## src/rtl/cacheline_adaptor.sv

```systemverilog
`timescale 1ns/1ps
`default_nettype none
// ============================================================================
//  Module      : cacheline_adaptor
//  Description : Bridges a cache's full-line memory port to a narrow burst
//                memory bus. A read miss becomes one burst read whose beats
//                are assembled into a line. A writeback line is split into
//                beats and sent as one burst write. Only one transaction is
//                outstanding at a time.
//
//  Ports (cache side)
//    clk        : clock, all state updates on the rising edge
//    rst        : synchronous active-low reset
//    line_i     : line to write back, captured when a write is accepted
//    line_o     : assembled read line, valid in the DONE cycle of a read
//    address_i  : line-aligned request address
//    read_i     : read request (level, held until resp_o)
//    write_i    : write request (level, held until resp_o)
//    resp_o     : one-cycle completion pulse
//
//  Ports (memory side)
//    burst_i    : read beat data
//    burst_o    : write beat data for the current beat
//    address_o  : burst address
//    read_o     : burst read request
//    write_o    : burst write request
//    resp_i     : beat strobe, one beat per cycle while high
//
//  Revision    : 1.0 - initial release
// ============================================================================
module cacheline_adaptor #(
    parameter int LINE_WIDTH  = 256,
    parameter int BURST_WIDTH = 64,
    parameter int ADDR_WIDTH  = 32
) (
    input  logic                   clk,
    input  logic                   rst,

    input  logic [LINE_WIDTH-1:0]  line_i,
    output logic [LINE_WIDTH-1:0]  line_o,
    input  logic [ADDR_WIDTH-1:0]  address_i,
    input  logic                   read_i,
    input  logic                   write_i,
    output logic                   resp_o,

    input  logic [BURST_WIDTH-1:0] burst_i,
    output logic [BURST_WIDTH-1:0] burst_o,
    output logic [ADDR_WIDTH-1:0]  address_o,
    output logic                   read_o,
    output logic                   write_o,
    input  logic                   resp_i
);

    localparam int BEATS = LINE_WIDTH / BURST_WIDTH;
    localparam int CNT_W = $clog2(BEATS);
    localparam logic [CNT_W-1:0] C_LAST_BEAT = CNT_W'(BEATS - 1);

    typedef enum logic [1:0] {
        IDLE  = 2'd0,
        READ  = 2'd1,
        WRITE = 2'd2,
        DONE  = 2'd3
    } state_t;

    state_t                              r_state;
    state_t                              w_state_next;
    logic [CNT_W-1:0]                    r_cnt;
    logic [CNT_W-1:0]                    w_cnt_inc;
    logic                                w_last_beat;
    logic [ADDR_WIDTH-1:0]               r_addr;
    // Lines are held as arrays of beats so the beat counter indexes them
    // directly; the packed layout puts beat 0 in the least significant bits.
    logic [BEATS-1:0][BURST_WIDTH-1:0]   r_line;
    logic [BEATS-1:0][BURST_WIDTH-1:0]   r_wbuf;

    assign w_last_beat = (r_cnt == C_LAST_BEAT);
    // Explicit wrap keeps the counter correct for non-power-of-two BEATS.
    assign w_cnt_inc   = w_last_beat ? '0 : r_cnt + 1'b1;

    assign line_o    = r_line;
    assign address_o = r_addr;

    // ------------------------------------------------------------------------
    // State register
    // ------------------------------------------------------------------------
    always_ff @(posedge clk) begin
        if (!rst) begin
            r_state <= IDLE;
        end else begin
            r_state <= w_state_next;
        end
    end

    // ------------------------------------------------------------------------
    // Next state and bus outputs
    // ------------------------------------------------------------------------
    always_comb begin
        w_state_next = r_state;
        read_o       = 1'b0;
        write_o      = 1'b0;
        resp_o       = 1'b0;
        burst_o      = '0;

        case (r_state)
            IDLE: begin
                // Write wins when both requests are raised together.
                if (write_i) begin
                    w_state_next = WRITE;
                end else if (read_i) begin
                    w_state_next = READ;
                end
            end

            READ: begin
                read_o = 1'b1;
                if (resp_i && w_last_beat) begin
                    w_state_next = DONE;
                end
            end

            WRITE: begin
                write_o = 1'b1;
                // Current beat is presented straight from the counter so beat 0
                // is on the bus in the first WRITE cycle.
                burst_o = r_wbuf[r_cnt];
                if (resp_i && w_last_beat) begin
                    w_state_next = DONE;
                end
            end

            DONE: begin
                // The cache still holds its request here; returning to IDLE
                // unconditionally prevents that stale request being re-accepted.
                resp_o       = 1'b1;
                w_state_next = IDLE;
            end

            default: begin
                w_state_next = IDLE;
            end
        endcase
    end

    // ------------------------------------------------------------------------
    // Datapath: address latch, write buffer, read assembly, beat counter
    // ------------------------------------------------------------------------
    always_ff @(posedge clk) begin
        if (!rst) begin
            r_cnt  <= '0;
            r_addr <= '0;
            r_line <= '0;
            r_wbuf <= '0;
        end else begin
            case (r_state)
                IDLE: begin
                    if (write_i) begin
                        r_addr <= address_i;
                        r_wbuf <= line_i;
                        r_cnt  <= '0;
                    end else if (read_i) begin
                        r_addr <= address_i;
                        r_cnt  <= '0;
                    end
                end

                READ: begin
                    if (resp_i) begin
                        r_line[r_cnt] <= burst_i;
                        r_cnt         <= w_cnt_inc;
                    end
                end

                WRITE: begin
                    if (resp_i) begin
                        r_cnt <= w_cnt_inc;
                    end
                end

                default: begin
                    // DONE: beats arriving here are not captured.
                end
            endcase
        end
    end

endmodule
`default_nettype wire
```

## config.mk

```make
export PLATFORM = ihp-sg13g2
export DESIGN_NAME = cacheline_adaptor
export DESIGN_NICKNAME = d
export VERILOG_FILES = /design/src/rtl/cacheline_adaptor.sv
export SDC_FILE = /design/constraint.sdc
export NUM_CORES = 1
export LEC_CHECK = 0
export BUFFER_PORTS_ARGS = -buffer_cell sg13g2_buf_2
export CORE_AREA = 22 22 256 375
export DETAILED_ROUTE_END_ITERATION = 6
export DIE_AREA = 0 0 278 397
export GPL_ROUTABILITY_DRIVEN = 0
export PLACE_DENSITY = 0.85
export SYNTH_ARGS = -nofsm -noshare
export SYNTH_HDL_FRONTEND = slang
export SYNTH_SLANG_ARGS = --single-unit
```

## constraint.sdc

```tcl
create_clock -name clk -period 1.7 [get_ports clk]
set_input_delay 0.085 -clock clk [delete_from_list [all_inputs] [get_ports clk]]
set_output_delay 0.085 -clock clk [all_outputs]
set_load 0.01 [all_outputs]
```

## ihp-sg13g2_excerpts/config.mk

```make
# Some lines of ihp-sg13g2/config.mk
# The design's config.mk overrides what is set with ?=.
export DONT_USE_CELLS += \
sg13g2_lgcp_1 \
sg13g2_sighold \
sg13g2_slgcp_1 \
sg13g2_dfrbp_2
export IO_PLACER_V ?= Metal2
export IO_PLACER_H ?= Metal3
export CORE_MARGIN ?= 17.5
export PLACE_DENSITY ?= 0.65
export MIN_ROUTING_LAYER    ?= Metal2
export MAX_ROUTING_LAYER    ?= Metal5
```

## ihp-sg13g2_excerpts/tech.lef

```lef
# Some lines of ihp-sg13g2/lef/sg13g2_tech.lef
LAYER Metal1
  TYPE ROUTING ;
  DIRECTION HORIZONTAL ;
  PITCH 0.42 ;
  WIDTH 0.16 ;
END Metal1
LAYER Metal2
  TYPE ROUTING ;
  DIRECTION VERTICAL ;
  PITCH 0.48 ;
  WIDTH 0.20 ;
END Metal2
LAYER Metal3
  TYPE ROUTING ;
  DIRECTION HORIZONTAL ;
  PITCH 0.42 ;
  WIDTH 0.20 ;
END Metal3
LAYER Metal4
  TYPE ROUTING ;
  DIRECTION VERTICAL ;
  PITCH 0.48 ;
  WIDTH 0.20 ;
END Metal4
LAYER Metal5
  TYPE ROUTING ;
  DIRECTION HORIZONTAL ;
  PITCH 0.42 ;
  WIDTH 0.20 ;
END Metal5
# Some lines of ihp-sg13g2/lef/sg13g2_stdcell.lef
SITE CoreSite
  CLASS CORE ;
  SIZE 0.48 BY 3.78 ;
END CoreSite
```

## ihp-sg13g2_excerpts/setRC.tcl

```tcl
# Some lines of ihp-sg13g2/setRC.tcl
# Resistance in kohm and capacitance in pF, per um of wire. Final timing uses extracted values instead.
set_layer_rc -layer Metal2 -resistance 2.53519E-03 -capacitance 1.69121E-04
set_layer_rc -layer Metal3 -resistance 1.54329E-03 -capacitance 1.82832E-04
set_layer_rc -layer Metal4 -resistance 6.31424E-04 -capacitance 1.66454E-04
set_layer_rc -layer Metal5 -resistance 6.84051E-04 -capacitance 8.57431E-05
set_wire_rc -signal -resistance 2.07259E-03 -capacitance 1.73072E-04
set_wire_rc -clock -resistance 2.48603E-03 -capacitance 1.44812E-04
```

## ihp-sg13g2_excerpts/cells.lib

```liberty
/* An excerpt, not the whole library; the values are those that the flow read. Cells: for some kinds
   of gate, the type with the most total area after synthesis (run 1). Some cells of the worst setup
   path after synthesis (run 1) are included. Some of that path's arcs have their delay table, with
   only the index points near the path's slews and loads. Where several tables fit an arc's edges,
   the slowest sets its delay; tables that set no delay on this path are left out. Other cells,
   attributes and tables are omitted. */
/* ihp-sg13g2/lib/sg13g2_stdcell_typ_1p20V_25C.lib */
library (sg13g2_stdcell_typ_1p20V_25C) {
  delay_model : table_lookup;
  capacitive_load_unit (1,pf);
  leakage_power_unit : "1pW";
  time_unit : "1ns";
  voltage_unit : "1V";
  input_threshold_pct_fall : 50;
  input_threshold_pct_rise : 50;
  nom_temperature : 25;
  nom_voltage : 1.2;
  output_threshold_pct_fall : 50;
  output_threshold_pct_rise : 50;
  slew_lower_threshold_pct_fall : 20;
  slew_lower_threshold_pct_rise : 20;
  slew_upper_threshold_pct_fall : 80;
  slew_upper_threshold_pct_rise : 80;
  operating_conditions (sg13g2_stdcell_typ_1p20V_25C) {
    process : 1;
    temperature : 25;
    voltage : 1.2;
  }
  lu_table_template (TIMING_DELAY_7x7ds1) {
    variable_1 : input_net_transition;
    variable_2 : total_output_net_capacitance;
  }
  cell (sg13g2_and2_1) {
    area : 9.072;
    cell_leakage_power : 137.61;
    pin (X) {
      direction : "output";
      function : "(A*B)";
      max_capacitance : 0.3;
    }
    pin (A) {
      direction : "input";
      capacitance : 0.00254256;
    }
    pin (B) {
      direction : "input";
      capacitance : 0.00253612;
    }
  }
  cell (sg13g2_buf_16) {
    area : 45.36;
    pin (X) {
      direction : "output";
      function : "A";
      max_capacitance : 4.8;
      timing () {
        related_pin : "A";
        timing_sense : positive_unate;
        timing_type : combinational;
        cell_rise (TIMING_DELAY_7x7ds1) {
          index_1 ("0.0966, 0.174");
          index_2 ("0.001, 0.3744");
          values ( \
            "0.09361, 0.168776", \
            "0.118026, 0.195208" \
          );
        }
        cell_fall (TIMING_DELAY_7x7ds1) {
          index_1 ("0.0186, 0.0966");
          index_2 ("0.001, 0.3744, 0.624");
          values ( \
            "0.0631229, 0.12956, 0.165312", \
            "0.100157, 0.167888, 0.203552" \
          );
        }
      }
    }
    pin (A) {
      direction : "input";
      capacitance : 0.0170499;
    }
  }
  cell (sg13g2_dfrbpq_1) {
    area : 48.9888;
    cell_leakage_power : 510.516;
    pin (Q) {
      direction : "output";
      function : "IQ";
      max_capacitance : 0.3;
      timing () {
        related_pin : "CLK";
        timing_sense : non_unate;
        timing_type : rising_edge;
        cell_rise (TIMING_DELAY_7x7ds1) {
          index_1 ("0.0186, 0.0966");
          index_2 ("0.001, 0.0234");
          values ( \
            "0.156312, 0.221556", \
            "0.193883, 0.259702" \
          );
        }
      }
    }
    pin (CLK) {
      direction : "input";
      capacitance : 0.00276968;
    }
    pin (D) {
      direction : "input";
      capacitance : 0.00141962;
    }
    pin (RESET_B) {
      direction : "input";
      capacitance : 0.00508666;
    }
    ff (IQ,IQN) {
      clear : "RESET_B'";
      clocked_on : "CLK";
      next_state : "D";
    }
  }
  cell (sg13g2_mux2_1) {
    area : 18.144;
    cell_leakage_power : 246.339;
    pin (X) {
      direction : "output";
      function : "(!S*A0)+(S*A1)";
      max_capacitance : 0.3;
    }
    pin (A0) {
      direction : "input";
      capacitance : 0.00278055;
    }
    pin (A1) {
      direction : "input";
      capacitance : 0.00288461;
    }
    pin (S) {
      direction : "input";
      capacitance : 0.00505031;
    }
  }
  cell (sg13g2_nand3_1) {
    area : 9.072;
    cell_leakage_power : 87.1848;
    pin (Y) {
      direction : "output";
      function : "!(A*B*C)";
      max_capacitance : 0.3;
      timing () {
        related_pin : "C";
        timing_sense : negative_unate;
        timing_type : combinational;
        cell_rise (TIMING_DELAY_7x7ds1) {
          index_1 ("0.0186, 0.0966, 0.174");
          index_2 ("0.001, 0.0234, 0.039");
          values ( \
            "0.0313866, 0.0958941, 0.139441", \
            "0.0617536, 0.139592, 0.184045", \
            "0.0792797, 0.175198, 0.224006" \
          );
        }
      }
    }
    pin (A) {
      direction : "input";
      capacitance : 0.00287977;
    }
    pin (B) {
      direction : "input";
      capacitance : 0.00300949;
    }
    pin (C) {
      direction : "input";
      capacitance : 0.00297917;
    }
  }
  cell (sg13g2_nor2b_2) {
    area : 12.7008;
    pin (Y) {
      direction : "output";
      function : "!(A+!B_N)";
      max_capacitance : 0.6;
      timing () {
        related_pin : "B_N";
        timing_sense : positive_unate;
        timing_type : combinational;
        cell_rise (TIMING_DELAY_7x7ds1) {
          index_1 ("0.0186, 0.0966");
          index_2 ("0.001, 0.0468, 0.078");
          values ( \
            "0.0785573, 0.213982, 0.30378", \
            "0.116584, 0.252127, 0.34221" \
          );
        }
      }
    }
    pin (A) {
      direction : "input";
      capacitance : 0.00567165;
    }
    pin (B_N) {
      direction : "input";
      capacitance : 0.00268047;
    }
  }
  cell (sg13g2_o21ai_1) {
    area : 9.072;
    pin (Y) {
      direction : "output";
      function : "!((A1+A2)*B1)";
      max_capacitance : 0.3;
      timing () {
        related_pin : "B1";
        timing_sense : negative_unate;
        timing_type : combinational;
        when : "(!A1 * A2)";
        cell_fall (TIMING_DELAY_7x7ds1) {
          index_1 ("0.0186, 0.0966");
          index_2 ("0.001, 0.0234");
          values ( \
            "0.0305325, 0.125421", \
            "0.0513187, 0.164905" \
          );
        }
      }
    }
    pin (A1) {
      direction : "input";
      capacitance : 0.00337155;
    }
    pin (A2) {
      direction : "input";
      capacitance : 0.0033406;
    }
    pin (B1) {
      direction : "input";
      capacitance : 0.00320963;
    }
  }
}
```

Word-level counts from Yosys, hierarchy flattened
Index checks and enable logic that the tools add are counted.
{ "totals": {"mem_bits_rw": 0, "reg_bits": 548, "output_inout_bits": 355, "wordCells": 52, "n_memories": 0, "in_bits": 357, "latch_bits": 0, "romBits": 0} }
{ "classes": {"div": 0, "n_addsub": 1, "n_lt_le_gt_ge": 2, "n_mul": 0, "shifts": 0, "n_reduce_logical": 11, "n_bitwise": 0, "eq_ne": 7, "n_mux": 20} }
{ "op_table": {"columns": ["operator", "n"], "rows": [
  ["256-bit bitwise mux", 1],
  ["64-bit two-way mux", 3],
  ["64-bit binary-select mux with 2-bit select", 1],
  ["64-bit demux with 2-bit select", 1],
  ["32-bit two-way mux", 2],
  ["2-bit two-way mux", 7],
  ["2-bit AND reduction", 4],
  ["2-bit == test (second input constant)", 3],
  ["2-bit one-hot mux with 3 select lines", 1],
  ["2-bit by 1-bit != test with 1-bit output (second input constant)", 2],
  ["2-bit one-hot mux with 2 select lines", 1],
  ["2-bit nonzero test", 2],
  ["2-bit by 3-bit < comparator with 1-bit output (second input constant)", 1],
  ["1-bit two-way mux", 3],
  ["3-bit != test (second input constant)", 1],
  ["3-bit AND reduction", 1],
  ["2-bit by 1-bit adder with 2-bit output (second input constant)", 1],
  ["2-bit by 1-bit == test with 1-bit output (second input constant)", 1],
  ["2-bit by 1-bit >= comparator with 1-bit output (second input constant)", 1],
  ["1-bit logical AND", 2],
  ["2-bit logical NOT", 1],
  ["2-bit OR reduction", 1]
]} }

Longest topological paths before layout
Gate-level depths: netlist (run 1).
{ "depth": {"depth_word": 5, "mapped_depth": 9, "mapped_depth_nobuf": 4} }

Worst setup path after synthesis (run 1)
OpenSTA, ideal clock, no wires.
{ "synth_path": {"kind": "reg2reg", "start": "register r_state[0]", "end": "register r_line, in the netlist line_o[220]", "t_required_ns": 1.577, "arrival_time_ns": 0.935, "n_path_buf": 5, "period_less_slack_ns": 1.058, "setup_ns": 0.123, "path_slack_ns": 0.642, "path_stages_with_launch": 10, "path_cell_list": "dfrbpq_1 > buf_16 > nor2b_2 > buf_8 > nand3_1 > buf_4 > buf_16 > buf_16 > nand3_1 > o21ai_1"} }
{ "synth_between": {"elab_chain_len": 2} }
{ "synth_rtl": {"columns": ["element", "line_no", "source"], "rows": [
  ["start, declared", "65", "state_t r_state;"],
  ["start signal, assigned", "90", "r_state <= w_state_next;"],
  ["2-bit by 1-bit == test with 1-bit output", "154", "case (r_state)"],
  ["2-bit AND reduction (no line)", null, null],
  ["end signal, assigned by index", "168", "r_line[r_cnt] <= burst_i;"],
  ["end, declared", "73", "logic [BEATS-1:0][BURST_WIDTH-1:0] r_line;"]
]} }
Every way passes these cells.
A chain may end at the register's enable or synchronous reset.

Worst setup path in the final report (run 1)
{ "layout_path": {"start": "register r_cnt[0]", "end": "output burst_o[0]"} }
{ "layout_between": {"elab_chain_len": 3} }
{ "layout_rtl": {"columns": ["element", "line_no", "source"], "rows": [
  ["start, declared", "67", "logic [CNT_W-1:0] r_cnt;"],
  ["start signal, assigned", "169", "r_cnt <= w_cnt_inc;"],
  ["start signal, assigned", "175", "r_cnt <= w_cnt_inc;"],
  ["64-bit binary-select mux with 2-bit select", "125", "burst_o = r_wbuf[r_cnt];"],
  ["64-bit two-way mux (not written as such)", "125", null],
  ["64-bit two-way mux", "104", "case (r_state)"],
  ["end, declared", "47", "output logic [BURST_WIDTH-1:0] burst_o,"]
]} }
Every way passes these cells. The select of a mux whose other input is x is not followed.

The excerpt's cells in the synthesized netlist (run 1)
{ "synth_cell_usage": {"columns": ["cell", "n", "total_area_um2"], "rows": [
  ["dfrbpq_1", 548, 26845.9],
  ["mux2_1", 289, 5243.6],
  ["and2_1", 355, 3220.6],
  ["nand3_1", 261, 2367.8],
  ["o21ai_1", 260, 2358.7],
  ["buf_16", 37, 1678.3],
  ["nor2b_2", 1, 12.7],
  ["other types (16)", 307, 5276.3],
  ["total", 2058, 47003.8]
]} }

Worst setup path after synthesis (run 1), arc by arc
OpenSTA, ideal clock, no wires.
{ "synth_launch": {"kind": "reg2reg", "launch_clk_at_ns": 0.0000} }
{ "synth_arcs": {"columns": ["cell", "arc", "edge_in_out", "input_slew_ns", "output_load_pF", "arc_delay_ns", "out_arrival_ns"], "rows": [
  ["dfrbpq_1", "CLK->Q", "rise->rise", 0.0000, 0.0231, 0.2116, 0.2116],
  ["buf_16", "A->X", "rise->rise", 0.1019, 0.0319, 0.1015, 0.3131],
  ["nor2b_2", "B_N->Y", "rise->rise", 0.0258, 0.0087, 0.1048, 0.4179],
  ["buf_8", "A->X", "rise->rise", 0.0552, 0.0225, 0.0821, 0.5000],
  ["nand3_1", "B->Y", "rise->fall", 0.0264, 0.0036, 0.0714, 0.5714],
  ["buf_4", "A->X", "fall->fall", 0.0589, 0.0323, 0.1036, 0.6750],
  ["buf_16", "A->X", "fall->fall", 0.0402, 0.1509, 0.1002, 0.7752],
  ["buf_16", "A->X", "fall->fall", 0.0443, 0.0286, 0.0803, 0.8555],
  ["nand3_1", "C->Y", "fall->rise", 0.0222, 0.0033, 0.0395, 0.8950],
  ["o21ai_1", "B1->Y", "rise->fall", 0.0460, 0.0014, 0.0398, 0.9348]
]} }
{ "synth_path_end": {"arrival_time_ns": 0.9348, "t_required_ns": 1.5766, "path_slack_ns": 0.6418} }

==> summary.md, run 1 <==
| Metric | Value |
|---|---|
| Buffer levels on the longest clock path | `3` |
| WL final | `158,200 um` |
| I/O Buffers | `between 700 and 800` |
| F_max | `599.9 MHz` |
| Detail Route Antenna Nets | `0` |
| Largest net degree at the start of global routing | `17` |
| Logic pwr share | `0.088` |
| Worst slew pin tran | `453.7 ps` |
| Worst-path clk slew | `30 ps` |
| Yosys warnings | `1` |
| CTS root buf | `buf_16` |
| Initial antenna violation count | `0` |
| Worst Setup End Kind | `output pin` |
| Compound-Gate Fraction of Synth Area | `0.05138` |
| Core area | `82,180 um2` |
| Total Routing Usage GR | `0.1725` |
| Clock network fraction of total power | `0.372` |
| Internal Power | `27.94 mW` |
| Final setup vio count | `0` |
| Register area share after synthesis | `0.5711` |
| Place WS | `170.8 ps` |
| Via count | `approximately 25,000` |
| Avg Inst Size Synth | `roughly 23 um2` |
| CP arrival | `1580 ps` |
| Post-synthesis simple-gate area fraction | `0.1327` |
| Grt ovf | `0` |
| Metal2 WL | `72,810 um` |
| DP HPWL | `97,280 um` |
| N_taps | `0` |
| Worst setup SP type | `flip-flop` |
| Req. time, crit path | `1620 ps` |
| Relative slew slack | `0.8191` |
| Final core occ | `0.7820` |
| Post-synthesis xor/xnor area fraction | `0` |
| WL/cell | `42.13 um` |
| Metal4 WL post-DR | `16,270 um` |
| Die Area | `between 100,000 and 150,000 um2` |
| Vias in the first global route | `23,730` |
| Final period util | `0.9805` |
| Peak supply drop | `approximately 12,000 uV` |
| CP max FO | `8` |
| First-pass GRT wire length | `211,400 um` |
| DR WL Metal3 | `68,300 um` |
| Initial cell density of the core | `0.5720` |
| Failing checks | `fanout limit` |
| CTS tree | `built` |
| Netlist Area Pre-Place | `47,000 um2` |
| Area grow syn2layout | `36.71%` |
| Die Ht | `397 um` |
| Crit Path Category | `flip-flop to output pin` |
| Cell row count | `93` |
| Outcome | `finished with violations` |
| Syn Inst Count | `2,058` |
| CTS buffer count | `86` |
| Cell variety after synth | `23` |
| Vias per cell | `approximately 6.6` |
| Skew final | `16.10 ps` |
| LEAKAGE | `1792 nW` |
| Fin Hold WS | `39.50 ps` |
| Max-slew violation count | `0` |
| Synth Register Bits | `548` |
| Max-fanout violation count | `1` |
| Setup WS post-layout | `~33 ps` |
| Mux contribution to synthesized area | `0.1634` |
| Cell area power density | `528.2 nW/um2` |
| Diode count | `0` |
| Share of cells above drive strength 1 | `0.2357` |
| Final-report hold violation count | `0` |
| Final Power | `33.94 mW` |
| Clock latency on the worst-skew pair | `about 340 ps` |
| # IOs | `712` |
| P_sw | `around 6.0 mW` |
| Synth Flop Type | `dfrbpq_1` |
| Seq pwr share | `0.540` |
| # DRC | `0` |
| Die X-Extent | `278 um` |
| Num Clock Sinks | `about 550` |
| Min-Delay Path Class | `input port to flip-flop` |
| Setup_tns | `0 ps` |
| CTS H-tree depth | `4` |
| Dominant combinational cell family by area after synthesis | `multiplexers` |
| Max Cap Viol | `0` |
| Starting DRC count in detailed routing | `2,886` |
| Pre-Repair DR Iteration Count | `6` |
| Nets | `around 4,100` |
| Sw frac | `0.1767` |
| Final min period | `between 1500 and 2000 ps` |
[repair_timing]
item	CTS	global route
cloned	0	0
setup buffers	0	0
endpoints found under the setup margin	41	36
hold buffers	211	9
gates resized for setup	6	14
hold endpoints to repair	318	9
[worst max-delay path, cell delays in order, from the launching register on]
cell and delay [ps]:
dfrbpq_2 240, buf_8 130, buf_1 140, buf_4 200, mux4_1 310, and2_1 130
buf_2 100
[cell usage in the layout (no fill, tap or decap), types with 2 or more instances in the layout]
cell type	instances
a21oi_1	3
a221oi_1	2
and2_1	355
buf_1	249
buf_16	97
buf_2	741
buf_4	23
buf_8	9
dfrbpq_1	547
dlygate4sd3_1	220
inv_1	4
mux2_1	289
mux4_1	64
nand2_1	56
nand2_2	11
nand2b_1	3
nand3_1	261
nor2_1	5
nor2b_1	3
o21ai_1	260
tiehi	548
[path summary, 6_finish.rpt]
kind | from | cells after the start | to | slack [ps]
max reg2reg | r_state[0] | 5 | line_o[117] | 190
min | line_i[27] | 3 | r_wbuf[27] | 40
max | r_cnt[0] | 6 | burst_o[0] | 30
min reg2reg | line_o[121] | 2 | line_o[121] | 290
[area by class of cell]
cell class	count	area, um2
Clock buffer	97	4400
Fill cell	2576	17920
Tie cell	548	3977
Inverter	4	21.77
Sequential cell	548	26850
Clock inverter	1	10.89
Multi-Input combinational cell	1315	16340
Timing Repair Buffer	1242	12670
[flip-flops by register name (all words and copies together), names as in the netlist]
| register | count |
|---|---|
| address_o | 32 |
| r_state | 2 |
| r_cnt | 2 |
| r_wbuf | 256 |
| line_o | 256 |
[cells in the mapped netlist, types with 4 or more instances]
master,instances,share of area
nand2_2,11,0.0025
o21ai_1,260,0.050
buf_2,39,0.0075
nand3_1,261,0.050
dfrbpq_1,548,0.57
nor2_1,5,0.00077
mux2_1,289,0.11
buf_8,51,0.026
and2_1,355,0.069
inv_1,4,0.00046
mux4_1,64,0.052
buf_4,14,0.0043
nand2_1,56,0.0086
buf_1,49,0.0076
buf_16,37,0.036
[cell families after synthesis]
group                  after synthesis
AO/OA/AOI/OAI                      265
buffers and inverters              194
flip-flops                         548
multiplexers                       353
other                                1
AND/OR/NAND/NOR                    697
[power by group through the flow]
| stage | Sequential [mW] | Combinational [mW] | Clock, mW |
|---|---|---|---|
| 5_1_grt | 18.3 | 3.10 | 13.0 |
| 2_1_floorplan | 18.4 | 1.76 | 0 |
| 3_3_place_gp | 18.4 | 2.26 | 0 |
| 6_report | 18.3 | 2.97 | 12.6 |
| 4_1_cts | 18.3 | 2.66 | 12.3 |
| 3_5_place_dp | 18.4 | 2.31 | 0 |
[stage by stage]
step / cell area [um2] / cells
floorplan: 50970 / 2605
global placement: 56160 / 3435
CTS: 64040 / 3746
global route: 64260 / 3755
finish: 64260 / 3755
detailed placement: 56170 / 3437
[per-layer routing]
metal | share of wire | global-route usage
Metal2 | 0.46 | 0.4221
Metal3 | 0.43 | 0.2652
Metal4 | 0.10 | 0.01822
Metal5 | 0.0052 | 0.001434
No activity file was read; power rests on OpenSTA's default activity.
==> inputs of run 2 (changes only) <==
- CORE_AREA: 22 22 256 375 -> 22 22 254 372
- CTS_BUF_LIST: not set -> sg13g2_buf_8
- DIE_AREA: 0 0 278 397 -> 0 0 276 394
- PLACE_DENSITY: 0.85 -> 0.86
==> summary.md, run 2 (synthesized netlist as in run 1, its figures left out) <==
| Metric | Value |
|---|---|
| Final period util | `0.9783 (-0.002227)` |
| Reg2reg path depth | `6 (+1)` |
| Core area | `80,620 um2 (-1.9%)` |
| Max-fanout violation count | `1 (unchanged)` |
| Num Clock Sinks | `548 (unchanged)` |
| I/O Buffers | `711 (unchanged)` |
| Skew final | `14.70 ps (-1.400 ps)` |
| Largest net degree at the start of global routing | `17 (unchanged)` |
| Starting DRC count in detailed routing | `2,715 (-5.9%)` |
| WL/cell | `42.32 um (+0.46%)` |
| Grt ovf | `0 (unchanged)` |
| Cell area power density | `456.9 nW/um2 (-13%)` |
| Cell family with most CP delay | `buffers and inverters` |
| Worst slew pin tran | `360.5 ps (-93.24 ps)` |
| Cell depth of the worst hold path | `3 (unchanged)` |
| RSZ-0062 raised after global routing | `yes` |
| Die Area | `108,700 um2 (-1.5%)` |
| Worst setup SP type | `flip-flop` |
| Fin Hold WS | `42.35 ps (+2.854 ps)` |
| Detail Route Antenna Nets | `0 (unchanged)` |
| DR top layer | `Metal5` |
| Die Ht | `394 um (-0.76%)` |
| Max Cap Viol | `0 (unchanged)` |
| CTS root buf | `buf_8` |
| Metal2 WL | `74,830 um (+2.8%)` |
| Die X-Extent | `276 um (-0.72%)` |
| Req. time, crit path | `1620 ps (about the same)` |
| Initial cell density of the core | `0.5830 (+0.01101)` |
| CTS buffer count | `86 (unchanged)` |
| Area grow syn2layout | `36.22%` |
| R2R Path End | `line_o[141]` |
| Share of cells above drive strength 1 | `0.2302 (-0.005513)` |
| Final Power | `29.26 mW (-14%)` |
| Buffer levels on the longest clock path | `3 (unchanged)` |
| Failing checks | `fanout limit` |
| Final-report hold violation count | `0 (unchanged)` |
| Hold endpoint | `r_wbuf[41]` |
| WL final | `163,800 um (+3.6%)` |
| Pre-Repair DR Iteration Count | `5 (-1)` |
| Nets | `4,218 (+2.8%)` |
| # IOs | `712 (unchanged)` |
| Initial antenna violation count | `0 (unchanged)` |
| Reg-to-Reg Start | `r_state[1]` |
| Min-Delay Path Class | `input port to flip-flop` |
| CP max FO | `8 (unchanged)` |
| F_max | `601.3 MHz (+0.23%)` |
| Setup_tns | `0 ps (unchanged)` |
| Outcome | `finished with violations` |
| Hold_sp | `line_i[41]` |
| Reg2Reg Setup Slack | `190 ps (about the same)` |
| Metal4 WL post-DR | `18,050 um (+11%)` |
| Final setup vio count | `0 (unchanged)` |
| Most common cell after layout, fill and taps aside | `buf_2` |
| CTS H-tree depth | `4 (unchanged)` |
| CP arrival | `1580 ps (about the same)` |
| CP peak stage delay | `360 ps (+50 ps)` |
| Placed cell count | `3,434 (-0.087%)` |
| Slowest library cell on the worst path | `mux4_1` |
| Worst Setup End Kind | `output pin` |
| Peak supply drop | `6192 uV (-49%)` |
| Total Routing Usage GR | `0.1815 (+0.009034)` |
| Final min period | `1663 ps (-3.786 ps)` |
| Crit path buf inv count | `3 (-1)` |
| Diode count | `0 (unchanged)` |
| Relative slew slack | `0.8562 (+0.03719)` |
| DP HPWL | `97,220 um (about the same)` |
| Commonest cells after routing, fill and taps aside | `750 x buf_2, 548 x tiehi, 546 x dfrbpq_1, 355 x and2_1, 338 x dlygate4sd3_1` |
| Vias in the first global route | `24,610 (+3.7%)` |
| Setup WS post-layout | `36.87 ps (+3.786 ps)` |
| Worst path most repeated cell | `buf_2` |
| Fin cells | `3,871 (+3.1%)` |
| Place WS | `244.9 ps (+74.12 ps)` |
| Max-slew violation count | `0 (unchanged)` |
| Clock latency on the worst-skew pair | `360 ps (+20 ps)` |
| # DRC | `0 (unchanged)` |
| N_taps | `0 (unchanged)` |
| CP cell instances | `buf_4, buf_2, mux4_1, and2_1, buf_2` |
| Worst-path clk slew | `30 ps (about the same)` |
| First-pass GRT wire length | `218,700 um (+3.4%)` |
| Crit Path Category | `flip-flop to output pin` |
| DR WL Metal3 | `69,790 um (+2.2%)` |
| Vias per cell | `6.604 (about the same)` |
| LEAKAGE | `1704 nW (-4.9%)` |
| CTS tree | `built` |
| Cell row count | `92 (-1.1%)` |
| Via count | `25,570 (+3.1%)` |
run 2: per-layer routing:
layer,GRT usage,vias to the layer above
Metal3,0.2779,2261
Metal5,0.003124,-
Metal4,0.02509,67
Metal1,-,10780
Metal2,0.4396,12450
run 2: worst max path at each step:
stage | cells after the start | startpoint | slack, ps | end
6_report | 5 | r_cnt[0] | 40 | burst_o[62]
2_1_floorplan | 9 | r_state[0] | 640 | line_o[220]
4_1_cts | 6 | r_cnt[1] | 0.8 | burst_o[5]
3_5_place_dp | 8 | r_state[1] | 240 | line_o[183]
3_3_place_gp | 7 | r_state[1] | 390 | line_o[175]
5_1_grt | 5 | r_cnt[0] | -60 | burst_o[48]
run 2: layout make-up:
type                            count  area, um2
Clock buffer                       97       2288
Clock inverter                      1      10.89
Fill cell                        2383      16600
Inverter                            4      21.77
Multi-Input combinational cell   1315      16340
Sequential cell                   548      26850
Tie cell                          548       3977
Timing Repair Buffer             1358      14540
run 2: through the flow:
step / area, um2 / util
floorplan: 50970 / -
global placement: 56110 / 0.6960
detailed placement: 56120 / 0.6961
CTS: 63770 / 0.7910
global route: 64030 / 0.7942
finish: 64030 / 0.7942
run 2: worst min-delay path, stage by stage:
cell and delay (ps):
buf_2 70, mux2_1 110, and2_1 80
run 2: timing repair:
action | CTS | global route
hold endpoints to repair | 489 | 12
hold buffers | 326 | 12
setup buffers | 0 | 1
gates resized for setup | 9 | 11
endpoints found under the setup margin | 26 | 52
run 2: where the power goes:
| part | switching (mW) | internal, mW | total [mW] |
|---|---|---|---|
| Clock | 3.58 | 4.20 | 7.78 |
| Combinational | 1.48 | 1.70 | 3.18 |
| Sequential | 0.249 | 18.0 | 18.3 |
==> inputs of run 3 (changes only) <==
- clock period: 1.7 -> 2 ns (I/O delays scaled with it)
==> summary.md, run 3 (synthesized netlist as in run 1, its figures left out) <==
| Metric | Value |
|---|---|
| Final setup vio count | `0 (unchanged)` |
| Detail Route Antenna Nets | `0 (unchanged)` |
| Via count | `24,900 (-2.6%)` |
| CP cell instances | `buf_2, buf_1, mux4_1, and2_1, buf_2` |
| Area grow syn2layout | `34.45%` |
| Worst slew pin tran | `594.6 ps (+234.2 ps)` |
| Initial antenna violation count | `1 (+1)` |
| Crit path buf inv count | `3 (unchanged)` |
| Internal Power | `20.31 mW (-15%)` |
| Fill cell count | `2,491 (+4.5%)` |
| Largest net degree at the start of global routing | `17 (unchanged)` |
| Most common cell after layout, fill and taps aside | `buf_2` |
| Vias per cell | `6.505 (-1.5%)` |
| Outcome | `finished with violations` |
| Setup WS post-layout | `60.82 ps (+23.96 ps)` |
| Final period util | `0.9696` |
| CTS H-tree depth | `4 (unchanged)` |
| Crit Path Category | `flip-flop to output pin` |
| Core area | `80,620 um2 (unchanged)` |
| Clock network fraction of total power | `0.266 (about the same)` |
| Final-report hold violation count | `0 (unchanged)` |
| Worst setup SP type | `flip-flop` |
| CP arrival | `1840 ps (+260 ps)` |
| Total Routing Usage GR | `0.1707 (-0.01082)` |
| CTS root buf | `buf_8` |
| Max-fanout violation count | `1 (unchanged)` |
| # DRC | `0 (unchanged)` |
| LEAKAGE | `1724 nW (+1.2%)` |
| Skew final | `10.23 ps (-4.469 ps)` |
| Min-Delay Path Class | `input port to flip-flop` |
| Die Ht | `394 um (unchanged)` |
| Failing checks | `fanout limit` |
| Relative slew slack | `0.7629 (-0.09340)` |
| Register area | `26,850 um2 (about the same)` |
| # IOs | `712 (unchanged)` |
| Seq pwr share | `0.628 (+0.003)` |
| P_sw | `4.418 mW (-17%)` |
| Cell row count | `92 (unchanged)` |
| Logic pwr share | `0.105 (-0.004)` |
| Die Area | `108,700 um2 (unchanged)` |
| DP HPWL | `98,510 um (+1.3%)` |
| Final Power | `24.73 mW (-15%)` |
| Sw frac | `0.1787 (-0.002549)` |
| Vias in the first global route | `23,710 (-3.7%)` |
| Num Clock Sinks | `548 (unchanged)` |
| Slowest library cell on the worst path | `buf_1` |
| CTS tree | `built` |
| Fin Hold WS | `31.90 ps (-10.46 ps)` |
| WL final | `156,200 um (-4.7%)` |
| Max-slew violation count | `0 (unchanged)` |
| Die X-Extent | `276 um (unchanged)` |
| Worst path most repeated cell | `buf_2` |
| Multi-input gate area | `16,340 um2 (unchanged)` |
| Worst Setup End Kind | `output pin` |
| F_max | `between 500 and 600 MHz` |
| CTS buffer count | `86 (unchanged)` |
| Buffer levels on the longest clock path | `3 (unchanged)` |
| First-pass GRT wire length | `206,800 um (-5.4%)` |
| Peak supply drop | `9658 uV (+56%)` |
| Final min period | `1939 ps` |
| Starting DRC count in detailed routing | `2,698 (-0.63%)` |
| Nets | `4,175 (-1.0%)` |
| Cell area power density | `391.3 nW/um2 (-14%)` |
| I/O Buffers | `711 (unchanged)` |
| Commonest cells after routing, fill and taps aside | `734 x buf_2, 548 x dfrbpq_1, 548 x tiehi, 355 x and2_1, 302 x dlygate4sd3_1` |
| Cell family with most CP delay | `buffers and inverters` |
| Pre-Repair DR Iteration Count | `5 (unchanged)` |
| Clock latency on the worst-skew pair | `350 ps (about the same)` |
| Place WS | `384.4 ps (+139.5 ps)` |
| N_taps | `0 (unchanged)` |
| Diode count | `0 (unchanged)` |
| Postcts setup bufs | `0 (unchanged)` |
| Initial cell density of the core | `0.5830 (unchanged)` |
| CP max FO | `8 (unchanged)` |
| Max Cap Viol | `0 (unchanged)` |
| Worst-path clk slew | `40 ps (about the same)` |
| CP peak stage delay | `400 ps (+40 ps)` |
| Req. time, crit path | `1900 ps (+280 ps)` |
| Grt ovf | `0 (unchanged)` |
| WL/cell | `40.80 um (-3.6%)` |
| Share of cells above drive strength 1 | `0.2239 (-0.006296)` |
==> run 3: cell types whose count changed in the layout (fill, tap and decap cells not counted) <==
cell,delta
buf_1,+25
dfrbpq_1,+2
buf_8,-5
buf_2,-16
dlygate4sd3_1,-36
buf_4,-11
dfrbpq_2,-2
==> run 3: cell type report <==
class                           count  share of cell area
Sequential cell                   548              0.4248
Multi-Input combinational cell   1315              0.2585
Timing Repair Buffer             1315              0.2170
Tie cell                          548             0.06293
Clock buffer                       97             0.03620
Inverter                            4           0.0003445
Clock inverter                      1           0.0001723
==> run 3: routing by layer <==
layer	GRT usage	vias up	wire length (um)
Metal4	0.01336	50	15850
Metal5	0.001199	-	666
Metal1	-	10710	-
Metal2	0.4229	12190	72380
Metal3	0.2636	1959	67270
==> run 3: through the flow <==
stage	utilization	std cells	setup TNS, ps	area [um2]
finish	0.7838	3828	0	63200
detailed placement	0.6941	3428	0	55960
global route	0.7838	3828	-270.1	63200
global placement	0.6940	3427	0	55950
CTS	0.7752	3786	0	62500
floorplan	-	2605	0	50970
==> run 3: final timing paths <==
check,slack [ps],from,cells after the start,to
max,60,r_cnt[0],5,burst_o[62]
min reg2reg,290,line_o[56],2,line_o[56]
min,30,line_i[86],3,r_wbuf[86]
max reg2reg,130,r_state[0],6,line_o[188]
==> run 3: power by group through the flow <==
stage          registers, mW  logic [mW]  clock network [mW]
2_1_floorplan           15.6        1.50                   0
3_3_place_gp            15.6        1.91                   0
3_5_place_dp            15.6        1.95                   0
4_1_cts                 15.5        2.31                6.36
5_1_grt                 15.6        2.73                6.88
6_report                15.5        2.61                6.59
==> run 3: timing repair <==
action / 4_1_cts / 5_1_grt
endpoints found under the setup margin: 0 / 46
hold endpoints to repair: 399 / 42
hold buffers: 260 / 42
gates resized for setup: 0 / 3
==> run 3: worst min-delay path, delay by kind of cell <==
family,cells,cell delay [ps]
simple gates,1,80
buf+inv,1,60
mux,1,110
